**src/rtl/logic_gate_pipe.sv**
```systemverilog
`default_nettype none
// =============================================================================
// Module  : logic_gate_pipe
// Brief   : NUM_IN-operand bitwise AND/OR/XOR/NAND/NOR/XNOR reducer with a
//           registered valid/ready output stage, transfer counter and error flag.
// Revision: 1.0 - initial release
// =============================================================================
module logic_gate_pipe #(
   parameter int WIDTH  = 8,
   parameter int NUM_IN = 2,
   parameter int CNT_W  = 16
) (
   input  logic                    clk,
   input  logic                    rst_n,
   input  logic                    in_valid,
   output logic                    in_ready,
   input  logic [NUM_IN*WIDTH-1:0] in_data,
   input  logic [2:0]              in_op,
   output logic                    out_valid,
   input  logic                    out_ready,
   output logic [WIDTH-1:0]        out_data,
   output logic [2:0]              out_op,
   output logic                    op_err,
   input  logic                    err_clr,
   output logic [CNT_W-1:0]        xfer_cnt
);

   localparam logic [2:0] OP_AND  = 3'd0;
   localparam logic [2:0] OP_OR   = 3'd1;
   localparam logic [2:0] OP_XOR  = 3'd2;
   localparam logic [2:0] OP_NAND = 3'd3;
   localparam logic [2:0] OP_NOR  = 3'd4;
   localparam logic [2:0] OP_XNOR = 3'd5;

   localparam logic [CNT_W-1:0] CNT_ONE = {{(CNT_W-1){1'b0}}, 1'b1};

   logic [WIDTH-1:0] red_and;
   logic [WIDTH-1:0] red_or;
   logic [WIDTH-1:0] red_xor;
   logic [WIDTH-1:0] func;
   logic             illegal;
   logic             accept;
   logic             drain;

   always_comb begin
      red_and = '1;
      red_or  = '0;
      red_xor = '0;
      for (int k = 0; k < NUM_IN; k++) begin
         red_and = red_and & in_data[k*WIDTH +: WIDTH];
         red_or  = red_or  | in_data[k*WIDTH +: WIDTH];
         red_xor = red_xor ^ in_data[k*WIDTH +: WIDTH];
      end
   end

   // Codes 6 and 7 still produce a (zero) result so the stream never stalls.
   always_comb begin
      func    = '0;
      illegal = 1'b0;
      case (in_op)
         OP_AND:  func = red_and;
         OP_OR:   func = red_or;
         OP_XOR:  func = red_xor;
         OP_NAND: func = ~red_and;
         OP_NOR:  func = ~red_or;
         OP_XNOR: func = ~red_xor;
         default: illegal = 1'b1;
      endcase
   end

   assign in_ready = !out_valid || out_ready;
   assign accept   = in_valid && in_ready;
   assign drain    = out_valid && out_ready;

   always_ff @(posedge clk or negedge rst_n) begin
      if (!rst_n) begin
         out_valid <= 1'b0;
         out_data  <= '0;
         out_op    <= '0;
      end else if (accept) begin
         out_valid <= 1'b1;
         out_data  <= func;
         out_op    <= in_op;
      end else if (drain) begin
         out_valid <= 1'b0;
      end
   end

   // A new illegal accept outranks a coincident clear request.
   always_ff @(posedge clk or negedge rst_n) begin
      if (!rst_n) begin
         op_err <= 1'b0;
      end else if (accept && illegal) begin
         op_err <= 1'b1;
      end else if (err_clr) begin
         op_err <= 1'b0;
      end
   end

   always_ff @(posedge clk or negedge rst_n) begin
      if (!rst_n) begin
         xfer_cnt <= '0;
      end else if (drain) begin
         xfer_cnt <= xfer_cnt + CNT_ONE;
      end
   end

endmodule
`default_nettype wire

```
**config.mk**
```make
export PLATFORM = asap7
export DESIGN_NAME = logic_gate_pipe
export DESIGN_NICKNAME = d
export VERILOG_FILES = /design/src/rtl/logic_gate_pipe.sv
export SDC_FILE = /design/constraint.sdc
export NUM_CORES = 1
export LEC_CHECK = 0
export ABC_AREA = 1
export BUFFER_PORTS_ARGS = -buffer_cell BUFx2_ASAP7_75t_R
export CORE_MARGIN = 1.5
export CORE_UTILIZATION = 55
export CORNER = BC
export DETAILED_ROUTE_END_ITERATION = 6
export GPL_ROUTABILITY_DRIVEN = 0
export MAX_ROUTING_LAYER = M5
export PLACE_DENSITY_LB_ADDON = 0.3
export SETUP_SLACK_MARGIN = 40.0
export SLEW_MARGIN = 20
export SYNTH_ARGS = -nofsm -noshare
export SYNTH_HDL_FRONTEND = slang
export SYNTH_SLANG_ARGS = --single-unit
```
**constraint.sdc**
```tcl
# times in ps, capacitances in fF
create_clock -name clk -period 220 [get_ports clk]
set_clock_uncertainty 15 [all_clocks]
set_input_delay 11 -clock clk [delete_from_list [all_inputs] [get_ports clk]]
set_output_delay 11 -clock clk [all_outputs]
set_load 2 [all_outputs]
```
==> results_tabular.tex, run 1 <==
\begin{tabular}{lr}
\hline
Metric & Value \\
\hline
\multicolumn{2}{l}{\textbf{Route}} \\
\quad Total via count after detailed routing & 2471 \\
\quad Number of detailed-route iterations in the first pass & 2 \\
\quad Total M3 wirelength after detailed routing & 335 microns \\
\quad Detailed-route vias per instance & 5.760 \\
\quad Remaining DRCs & 0 \\
\quad M4 Wirelength & 57 microns \\
\quad Final routed wirelength across all metal layers & 651 microns \\
\quad Wire length per cell & 1.517 microns \\
\quad Length of routed wiring on M2 & 223 microns \\
\quad Iteration-0 DRC Markers & 25 \\
\quad Remaining antenna violation count & 0 \\
\multicolumn{2}{l}{\textbf{Hold path}} \\
\quad Worst min-delay path category & input port to register \\
\multicolumn{2}{l}{\textbf{Synth}} \\
\quad Yosys reg bits & 29 \\
\quad Mapped Area & 30.68 sq um \\
\quad Seq/Total Area, Yosys & 0.3584 \\
\quad Synth Warn \# & 1 \\
\quad Syn Area/Cell & 0.1317 sq um \\
\quad Share of flip-flops with an asynchronous set or reset & 1.000 \\
\quad Commonest register cell after synthesis & DFFASRHQNx1\_ASAP7\_75t\_R \\
\quad Instance count of the mapped netlist & 233 \\
\quad Synth unique cells & 31 \\
\multicolumn{2}{l}{\textbf{Clock network}} \\
\quad Clock slew at the register clock pins of the worst setup and hold paths & 20 ps \\
\quad Sink Count & 29 \\
\quad Cell chosen for the clock root & BUFx2\_ASAP7\_75t\_R \\
\quad Clock latency of the later-clocked register in the worst-skew pair & 35 ps \\
\quad Number of CTS-inserted buffers & 5 \\
\quad Cells resized by post-CTS repair & 0 \\
\quad Maximum level of the CTS H-tree & 2 \\
\quad Clock tree from TritonCTS & done \\
\quad Max Root-Sink Buffers & 2 \\
\multicolumn{2}{l}{\textbf{Floorplanning}} \\
\quad Height of the die & 10.47 microns \\
\quad Die Area & 109.6 sq um \\
\quad Top Ports & 54 \\
\quad Number of rows in the core area & 27 \\
\quad Area of the core region & 54.33 sq um \\
\quad Die width & 10.47 microns \\
\quad Initial core utilization & 0.5647 \\
\multicolumn{2}{l}{\textbf{Finish}} \\
\quad Number of nets in the layout & 399 \\
\quad Area of all placed cells without fillers & 41.96 sq um \\
\quad Signed area change from the synthesized netlist to the final layout & 36.79\% \\
\quad Most common library cell in the layout ignoring fill and taps & BUFx2\_ASAP7\_75t\_R \\
\quad FF+latch area & 10.99 sq um \\
\quad Share of post-route cells with drive strength above 1 & 0.4400 \\
\quad Total of fill cells in the finished design & 289 \\
\quad Multi-input gate area in the final layout & 17.10 sq um \\
\quad Count of antenna diodes in the layout & 0 \\
\quad Most used cells in the layout excluding fill and tap cells & BUFx2\_ASAP7\_75t\_R (111), INVx1\_ASAP7\_75t\_R (38), DFFASRHQNx1\_ASAP7\_75t\_R (29), TIEHIx1\_ASAP7\_75t\_R (29), NOR2x1\_ASAP7\_75t\_R (28) \\
\quad Post-layout utilization of the core & 0.7724 \\
\multicolumn{2}{l}{\textbf{Global route}} \\
\quad Remaining global-route overflow & 0 \\
\quad Largest net degree at the start of global routing & 30 \\
\quad M4 demand-to-capacity share in global routing & 0.02045 \\
\quad M2 Usage GRT & 0.1555 \\
\quad Layer with the highest usage & M3 \\
\quad Vias in the first global route & 2394 \\
\quad First-pass GRT wire length & 1.094 mm \\
\quad Overall Global Routing Usage & 0.09852 \\
\quad M3 demand-to-capacity share in global routing & 0.1607 \\
\multicolumn{2}{l}{\textbf{Place}} \\
\quad DP Worst Slack & 32.41 ps \\
\quad DP HPWL & 468.9 microns \\
\quad Buffers added on ports & 53 \\
\quad Placed Area & 36.95 sq um \\
\multicolumn{2}{l}{\textbf{Power and ir drop}} \\
\quad Static Leak & 0.02260 uW \\
\quad Worst ir drop on vdd & 3843 uV \\
\quad Power Density & 17900 nW/um\^{}2 \\
\multicolumn{2}{l}{\textbf{Worst setup path}} \\
\quad CP Capture Type & register \\
\quad Worst Path Class, Setup & register to register \\
\quad Critical Path RT & 227 ps \\
\quad Critical Path Start Type & register \\
\quad Worst path cell trace & NOR2x2, NAND3x2, NOR2x2, NAND3x1, XOR2x1 \\
\quad Data arrival time of the worst path & 183 ps \\
\quad Largest stage delay, worst path & 55 ps \\
\quad Biggest fanout along the worst timing path & 5 \\
\quad Critical path's slowest cell & DFFASRHQNx1\_ASAP7\_75t\_R \\
\quad Most common cell type on the critical path & NOR2x2\_ASAP7\_75t\_R \\
\multicolumn{2}{l}{\textbf{STA}} \\
\quad Highest clock rate & 5701 MHz \\
\quad Worst Hold Margin & 1.343 ps \\
\quad Setup-failing EPs final & 0 \\
\quad Period minus WS final & 175.4 ps \\
\quad Slew margin rel. & 0.6579 \\
\quad Worst Setup Slack, final & 44.60 ps \\
\quad Unrepaired setup endpoints after global routing & true \\
\quad Max Transition Viols Final & 0 \\
\quad Part of the cycle the worst path needs & 0.7973 \\
\quad Number of endpoints with negative hold slack in the final report & 0 \\
\quad Least-Margin Pin Slew & 109.5 ps \\
\quad Total negative slack for setup checks & 0 ps \\
\multicolumn{2}{l}{\textbf{Status}} \\
\quad Outcome & complete, no violations \\
\multicolumn{2}{l}{\textbf{Job}} \\
\quad MaxCap Viol Count & 0 \\
\hline
\end{tabular}
==> state kept, by name, summed over array words and instances (netlist names) <==
| signal | cells |
|---|---|
| xfer_cnt | 16 |
| out_data | 8 |
| op_err | 1 |
| out_op | 3 |
| out_valid | 1 |
==> cells in the mapped netlist (2+ instances only) <==
cell,count,area share
NOR3x1_ASAP7_75t_R,6,0.031
NOR2x1_ASAP7_75t_R,28,0.080
OR3x1_ASAP7_75t_R,2,0.0057
AND2x2_ASAP7_75t_R,15,0.043
NAND2x1_ASAP7_75t_R,22,0.063
DFFASRHQNx1_ASAP7_75t_R,29,0.36
XOR2x1_ASAP7_75t_R,3,0.017
BUFx2_ASAP7_75t_R,3,0.0071
AO21x1_ASAP7_75t_R,6,0.017
AOI211x1_ASAP7_75t_R,2,0.011
AND3x1_ASAP7_75t_R,7,0.020
NAND3x1_ASAP7_75t_R,4,0.021
NOR2x2_ASAP7_75t_R,4,0.019
OAI22x1_ASAP7_75t_R,5,0.024
NAND2x2_ASAP7_75t_R,2,0.0095
OA21x2_ASAP7_75t_R,6,0.020
INVx2_ASAP7_75t_R,4,0.0076
OAI21x1_ASAP7_75t_R,10,0.038
XOR2x2_ASAP7_75t_R,8,0.042
AOI21x1_ASAP7_75t_R,16,0.061
AOI22x1_ASAP7_75t_R,3,0.014
INVx1_ASAP7_75t_R,38,0.054
INVx4_ASAP7_75t_R,2,0.0057
==> timing repair <==
item                       CTS  global route
pin swaps                    2             6
setup endpoints to repair   13             9
hold endpoints to repair    42             0
setup buffers                6             1
hold buffers                52             0
==> routing by layer <==
layer | up-vias | share of wire
M7 | - | 0
M6 | 0 | 0
M5 | 0 | 0.052
M4 | 30 | 0.088
M3 | 145 | 0.51
M2 | 1317 | 0.34
M1 | 979 | -
==> critical path, delay by kind of cell, from the launching register on <==
kind                      cells  cell delay, ps
DFF                           1              55
xor gates and xnor gates      1              17
and+or+nand+nor               4              73
==> logic make-up after synthesis <==
logic type,count (synthesis),share of synthesized area
XOR/XNOR,11,0.05894
other,1,0.001426
buffers and inverters,50,0.08460
flip-flops,29,0.3584
AO/OA/AOI/OAI,49,0.1892
AND/OR/NAND/NOR,93,0.3075
==> per-stage QoR <==
stage               std cells  power (uW)
floorplan                 261       513.7
global placement          363       595.4
detailed placement        363       598.3
CTS                       428       749.1
global route              429       780.4
finish                    429       751.3
==> final cells by class <==
type,instances,area share
clock buffers,7,0.01459
inverters,45,0.05108
tie cells,29,0.03023
well taps,54,0.03753
flip-flops and latches,29,0.2620
repair buffers,112,0.1970
multi-input cells,153,0.4076
==> worst paths after layout <==
| check | startpoint | endpoint | slack [ps] | cells past startpoint |
|---|---|---|---|---|
| max | out_valid$_DFFE_PN0P_ | xfer_cnt[14]$_DFFE_PN0P_ | 45 | 5 |
| min | in_data[0] | out_data[0]$_DFFE_PN0P_ | 1 | 5 |
| max reg2reg | out_valid$_DFFE_PN0P_ | xfer_cnt[14]$_DFFE_PN0P_ | 45 | 5 |
| min reg2reg | xfer_cnt[14]$_DFFE_PN0P_ | xfer_cnt[14]$_DFFE_PN0P_ | 27 | 1 |
| max in group asynchronous | rst_n | xfer_cnt[2]$_DFFE_PN0P_ | 155 | 4 |
| min in group asynchronous | rst_n | out_data[0]$_DFFE_PN0P_ | 4 | 4 |
==> power breakdown <==
| part | switching [uW] | total (uW) | internal [uW] |
|---|---|---|---|
| sequential | 39.8 | 272 | 232 |
| clock | 65.0 | 122 | 56.7 |
| combinational | 197 | 357 | 161 |
| total | 302 | 751 | 450 |
(Power assumes the default switching activity.)
==> run 2, diff against run 1 <==
--- a/config.mk
+++ b/config.mk
@@ -8,7 +8,7 @@
 export ABC_AREA = 1
 export BUFFER_PORTS_ARGS = -buffer_cell BUFx2_ASAP7_75t_R
 export CORE_MARGIN = 1.5
-export CORE_UTILIZATION = 55
+export CORE_UTILIZATION = 50
 export CORNER = BC
 export DETAILED_ROUTE_END_ITERATION = 6
 export GPL_ROUTABILITY_DRIVEN = 0
==> constraint.sdc (replaced) <==
# times in ps, capacitances in fF
create_clock -name clk -period 155 [get_ports clk]
set_clock_uncertainty 15 [all_clocks]
set_input_delay 7.75 -clock clk [delete_from_list [all_inputs] [get_ports clk]]
set_output_delay 7.75 -clock clk [all_outputs]
set_load 2 [all_outputs]
==> run 2 against run 1 <==
The run now ends with negative setup slack unresolved. Register-to-register slack lost 66 ps. Largest power group unchanged. Global-route usage grew 0.091 points. Die area grew 7.1%. Largest cell class unchanged. Non-clock buffer count grew 54.
==> results_tabular.tex, run 2 (synthesized netlist as in run 1, its figures left out) <==
\begin{tabular}{lr}
\hline
Metric & Value \\
\hline
\multicolumn{2}{l}{\textbf{Status}} \\
\quad Outcome & complete, but fails checks \\
\quad Violations in the final reports & negative setup slack \\
\multicolumn{2}{l}{\textbf{Finish}} \\
\quad Count of antenna diodes in the layout & 0 (unchanged) \\
\quad Share of post-route cells with drive strength above 1 & 0.5372 (+0.09721) \\
\quad Most common library cell in the layout ignoring fill and taps & BUFx2\_ASAP7\_75t\_R \\
\quad Post-layout utilization of the core & 0.8346 (+0.06216) \\
\quad Max FFs per register & 16 (unchanged) \\
\quad Most used cells in the layout excluding fill and tap cells & BUFx2\_ASAP7\_75t\_R (81), BUFx3\_ASAP7\_75t\_R (74), INVx1\_ASAP7\_75t\_R (29), DFFASRHQNx1\_ASAP7\_75t\_R (29), TIEHIx1\_ASAP7\_75t\_R (29) \\
\quad Registers with the most flip-flops & xfer\_cnt: 16 flops, out\_data: 8 flops, out\_op: 3 flops \\
\quad Area of all placed cells without fillers & 49.06 sq um (+17\%) \\
\quad Number of nets in the layout & 453 (+14\%) \\
\quad Signed area change from the synthesized netlist to the final layout & 59.94\% \\
\quad Register containing the most flip-flops in the final layout & xfer\_cnt \\
\multicolumn{2}{l}{\textbf{Floorplanning}} \\
\quad Initial core utilization & 0.5218 (-0.04286) \\
\quad Die Area & 117.3 sq um (+7.1\%) \\
\quad Number of rows in the core area & 28 (+3.7\%) \\
\quad Die width & 10.83 microns (+3.5\%) \\
\quad Top Ports & 54 (unchanged) \\
\quad Height of the die & 10.83 microns (+3.5\%) \\
\quad Area of the core region & 58.79 sq um (+8.2\%) \\
\multicolumn{2}{l}{\textbf{Clock network}} \\
\quad Number of CTS-inserted buffers & 5 (unchanged) \\
\quad Sink Count & 29 (unchanged) \\
\quad Clock tree from TritonCTS & done \\
\quad Maximum level of the CTS H-tree & 2 (unchanged) \\
\quad Cell chosen for the clock root & BUFx2\_ASAP7\_75t\_R \\
\quad Max Root-Sink Buffers & 2 (unchanged) \\
\quad Clock slew at the register clock pins of the worst setup and hold paths & 24 ps (+4 ps) \\
\quad Clock latency of the later-clocked register in the worst-skew pair & 38 ps (+2 ps) \\
\multicolumn{2}{l}{\textbf{STA}} \\
\quad Slew margin rel. & 0.6875 (+0.02959) \\
\quad Number of endpoints with negative hold slack in the final report & 0 (unchanged) \\
\quad Worst Setup Slack, final & -21.73 ps (-66.33 ps) \\
\quad Unrepaired setup endpoints after global routing & true \\
\quad Period minus WS final & 176.7 ps (+1.327 ps) \\
\quad Setup-failing EPs final & 30 (+30) \\
\quad Part of the cycle the worst path needs & 1.140 (+0.3429) \\
\quad Highest clock rate & 5658 MHz (-0.75\%) \\
\quad Least-Margin Pin Slew & 100.0 ps (-9.470 ps) \\
\quad Max Transition Viols Final & 0 (unchanged) \\
\multicolumn{2}{l}{\textbf{Route}} \\
\quad Iteration-0 DRC Markers & 29 (+16\%) \\
\quad Detailed-route vias per instance & 5.646 (-2.0\%) \\
\quad Wire length per cell & 1.593 microns (+4.9\%) \\
\quad Remaining antenna violation count & 0 (unchanged) \\
\quad Remaining DRCs & 0 (unchanged) \\
\quad Number of detailed-route iterations in the first pass & 4 (+2) \\
\quad Final routed wirelength across all metal layers & 774 microns (+19\%) \\
\quad Total via count after detailed routing & 2744 (+11\%) \\
\multicolumn{2}{l}{\textbf{Worst setup path}} \\
\quad Critical path's slowest cell & DFFASRHQNx1\_ASAP7\_75t\_R \\
\quad Worst path cell trace & NOR2x2, NAND3x2, NOR2x2, NAND3x1, XOR2x1 \\
\quad WP depth & 5 (unchanged) \\
\quad Flop-to-flop setup slack & -22 ps (-66 ps) \\
\quad Most common cell type on the critical path & NOR2x2\_ASAP7\_75t\_R \\
\quad Number of cells on the worst reg-to-reg path & 5 (unchanged) \\
\quad CP Capture Type & register \\
\quad Kind of cell adding the most delay to the critical path & simple AND/OR/NAND/NOR gates \\
\quad Largest stage delay, worst path & 53 ps (-2 ps) \\
\quad Worst Path Class, Setup & register to register \\
\quad CP bufs+invs & 0 (unchanged) \\
\quad Biggest fanout along the worst timing path & 5 (unchanged) \\
\quad Data arrival time of the worst path & 187 ps (+4 ps) \\
\quad Critical Path Start Type & register \\
\quad Critical Path RT & 165 ps (-62 ps) \\
\multicolumn{2}{l}{\textbf{Global route}} \\
\quad Vias in the first global route & 2695 (+13\%) \\
\quad Remaining global-route overflow & 0 (unchanged) \\
\quad First-pass GRT wire length & 1.212 mm (+11\%) \\
\quad Overall Global Routing Usage & 0.09943 (+0.0009147) \\
\quad Largest net degree at the start of global routing & 30 (unchanged) \\
\multicolumn{2}{l}{\textbf{Place}} \\
\quad DP HPWL & 507.6 microns (+8.3\%) \\
\quad Buffers added on ports & 53 (unchanged) \\
\quad Placed Area & 40.37 sq um (+9.3\%) \\
\quad DP Worst Slack & -14.02 ps (-46.43 ps) \\
\multicolumn{2}{l}{\textbf{Hold path}} \\
\quad Number of cells on the worst hold path & 5 (unchanged) \\
\quad Worst min-delay path category & input port to register \\
\multicolumn{2}{l}{\textbf{Power and ir drop}} \\
\quad Static Leak & 0.03024 uW (+34\%) \\
\quad Worst ir drop on vdd & 8632 uV (+120\%) \\
\quad Power Density & 29720 nW/um\^{}2 (+66\%) \\
\multicolumn{2}{l}{\textbf{Job}} \\
\quad MaxCap Viol Count & 0 (unchanged) \\
\hline
\end{tabular}
-- run 2: cell types whose count changed in the layout (fill, tap and decap cells not counted), moves of 3 or more --
cell / change
AND2x2_ASAP7_75t_R: -4
INVx2_ASAP7_75t_R: +6
AND2x4_ASAP7_75t_R: +4
BUFx6f_ASAP7_75t_R: +17
BUFx2_ASAP7_75t_R: -30
INVx3_ASAP7_75t_R: +3
BUFx3_ASAP7_75t_R: +67
INVx1_ASAP7_75t_R: -9
-- run 2: per-layer routing --
layer | track usage | up-vias | routed length [microns] | part of all wire
M2 | 0.1527 | 1477 | 265 | 0.34
M6 | - | 0 | 0 | 0
M3 | 0.1658 | 146 | 410 | 0.53
M1 | - | 1085 | - | -
M4 | 0.01828 | 36 | 52 | 0.067
M7 | - | - | 0 | 0
M5 | 0.03330 | 0 | 45 | 0.058
-- run 2: worst paths after layout --
path,startpoint,end
min in group asynchronous,rst_n,out_data[0]$_DFFE_PN0P_
max reg2reg,xfer_cnt[0]$_DFFE_PN0P_,xfer_cnt[14]$_DFFE_PN0P_
max in group asynchronous,rst_n,out_data[3]$_DFFE_PN0P_
min,out_ready,out_valid$_DFFE_PN0P_
min reg2reg,out_op[1]$_DFFE_PN0P_,out_op[1]$_DFFE_PN0P_
max,xfer_cnt[0]$_DFFE_PN0P_,xfer_cnt[14]$_DFFE_PN0P_
-- run 2: area by class of cell --
class / count / area [sq um]
Tap cell: 56 / 1.633
Multi-Input combinational cell: 153 / 17.53
Timing Repair Buffer: 166 / 14.42
Sequential cell: 29 / 10.99
Clock buffer: 8 / 0.9040
Fill cell: 231 / 9.725
Inverter: 45 / 2.318
Tie cell: 29 / 1.268
-- run 2: worst reg2reg max path, stage delays in order, from the launching register on --
cell	delay [ps]
DFFASRHQNx1_ASAP7_75t_R	53
NOR2x2_ASAP7_75t_R	20
NAND3x2_ASAP7_75t_R	23
NOR2x2_ASAP7_75t_R	18
NAND3x1_ASAP7_75t_R	18
XOR2x1_ASAP7_75t_R	17
-- run 2: stage by stage --
step	hold WS, ps	power (uW)	TNS [ps]	std cells
after global routing	0.8119	1500	-464.2	486
after CTS	0.5012	1391	-291.3	474
after global placement	10.26	971.9	-136.2	398
after detailed placement	10.88	978.8	-178.0	398
final	1.373	1458	-382.7	486
after floorplan	-24.15	739.1	-245.1	261
-- run 2: report_power, final --
group | leakage (uW) | switching, uW | total (uW) | internal [uW]
Sequential | 0.00344 | 52.5 | 382 | 329
Clock | 0.000718 | 105 | 243 | 138
Combinational | 0.0261 | 378 | 833 | 455
Total | 0.0302 | 535 | 1460 | 923
-- run 2: timing repair --
item,4_1_cts,5_1_grt
gates resized for setup,52,6
endpoints found under the setup margin,58,58
endpoints found under the hold margin,42,0
pin swaps,13,2
setup buffers,16,12
hold buffers,52,0
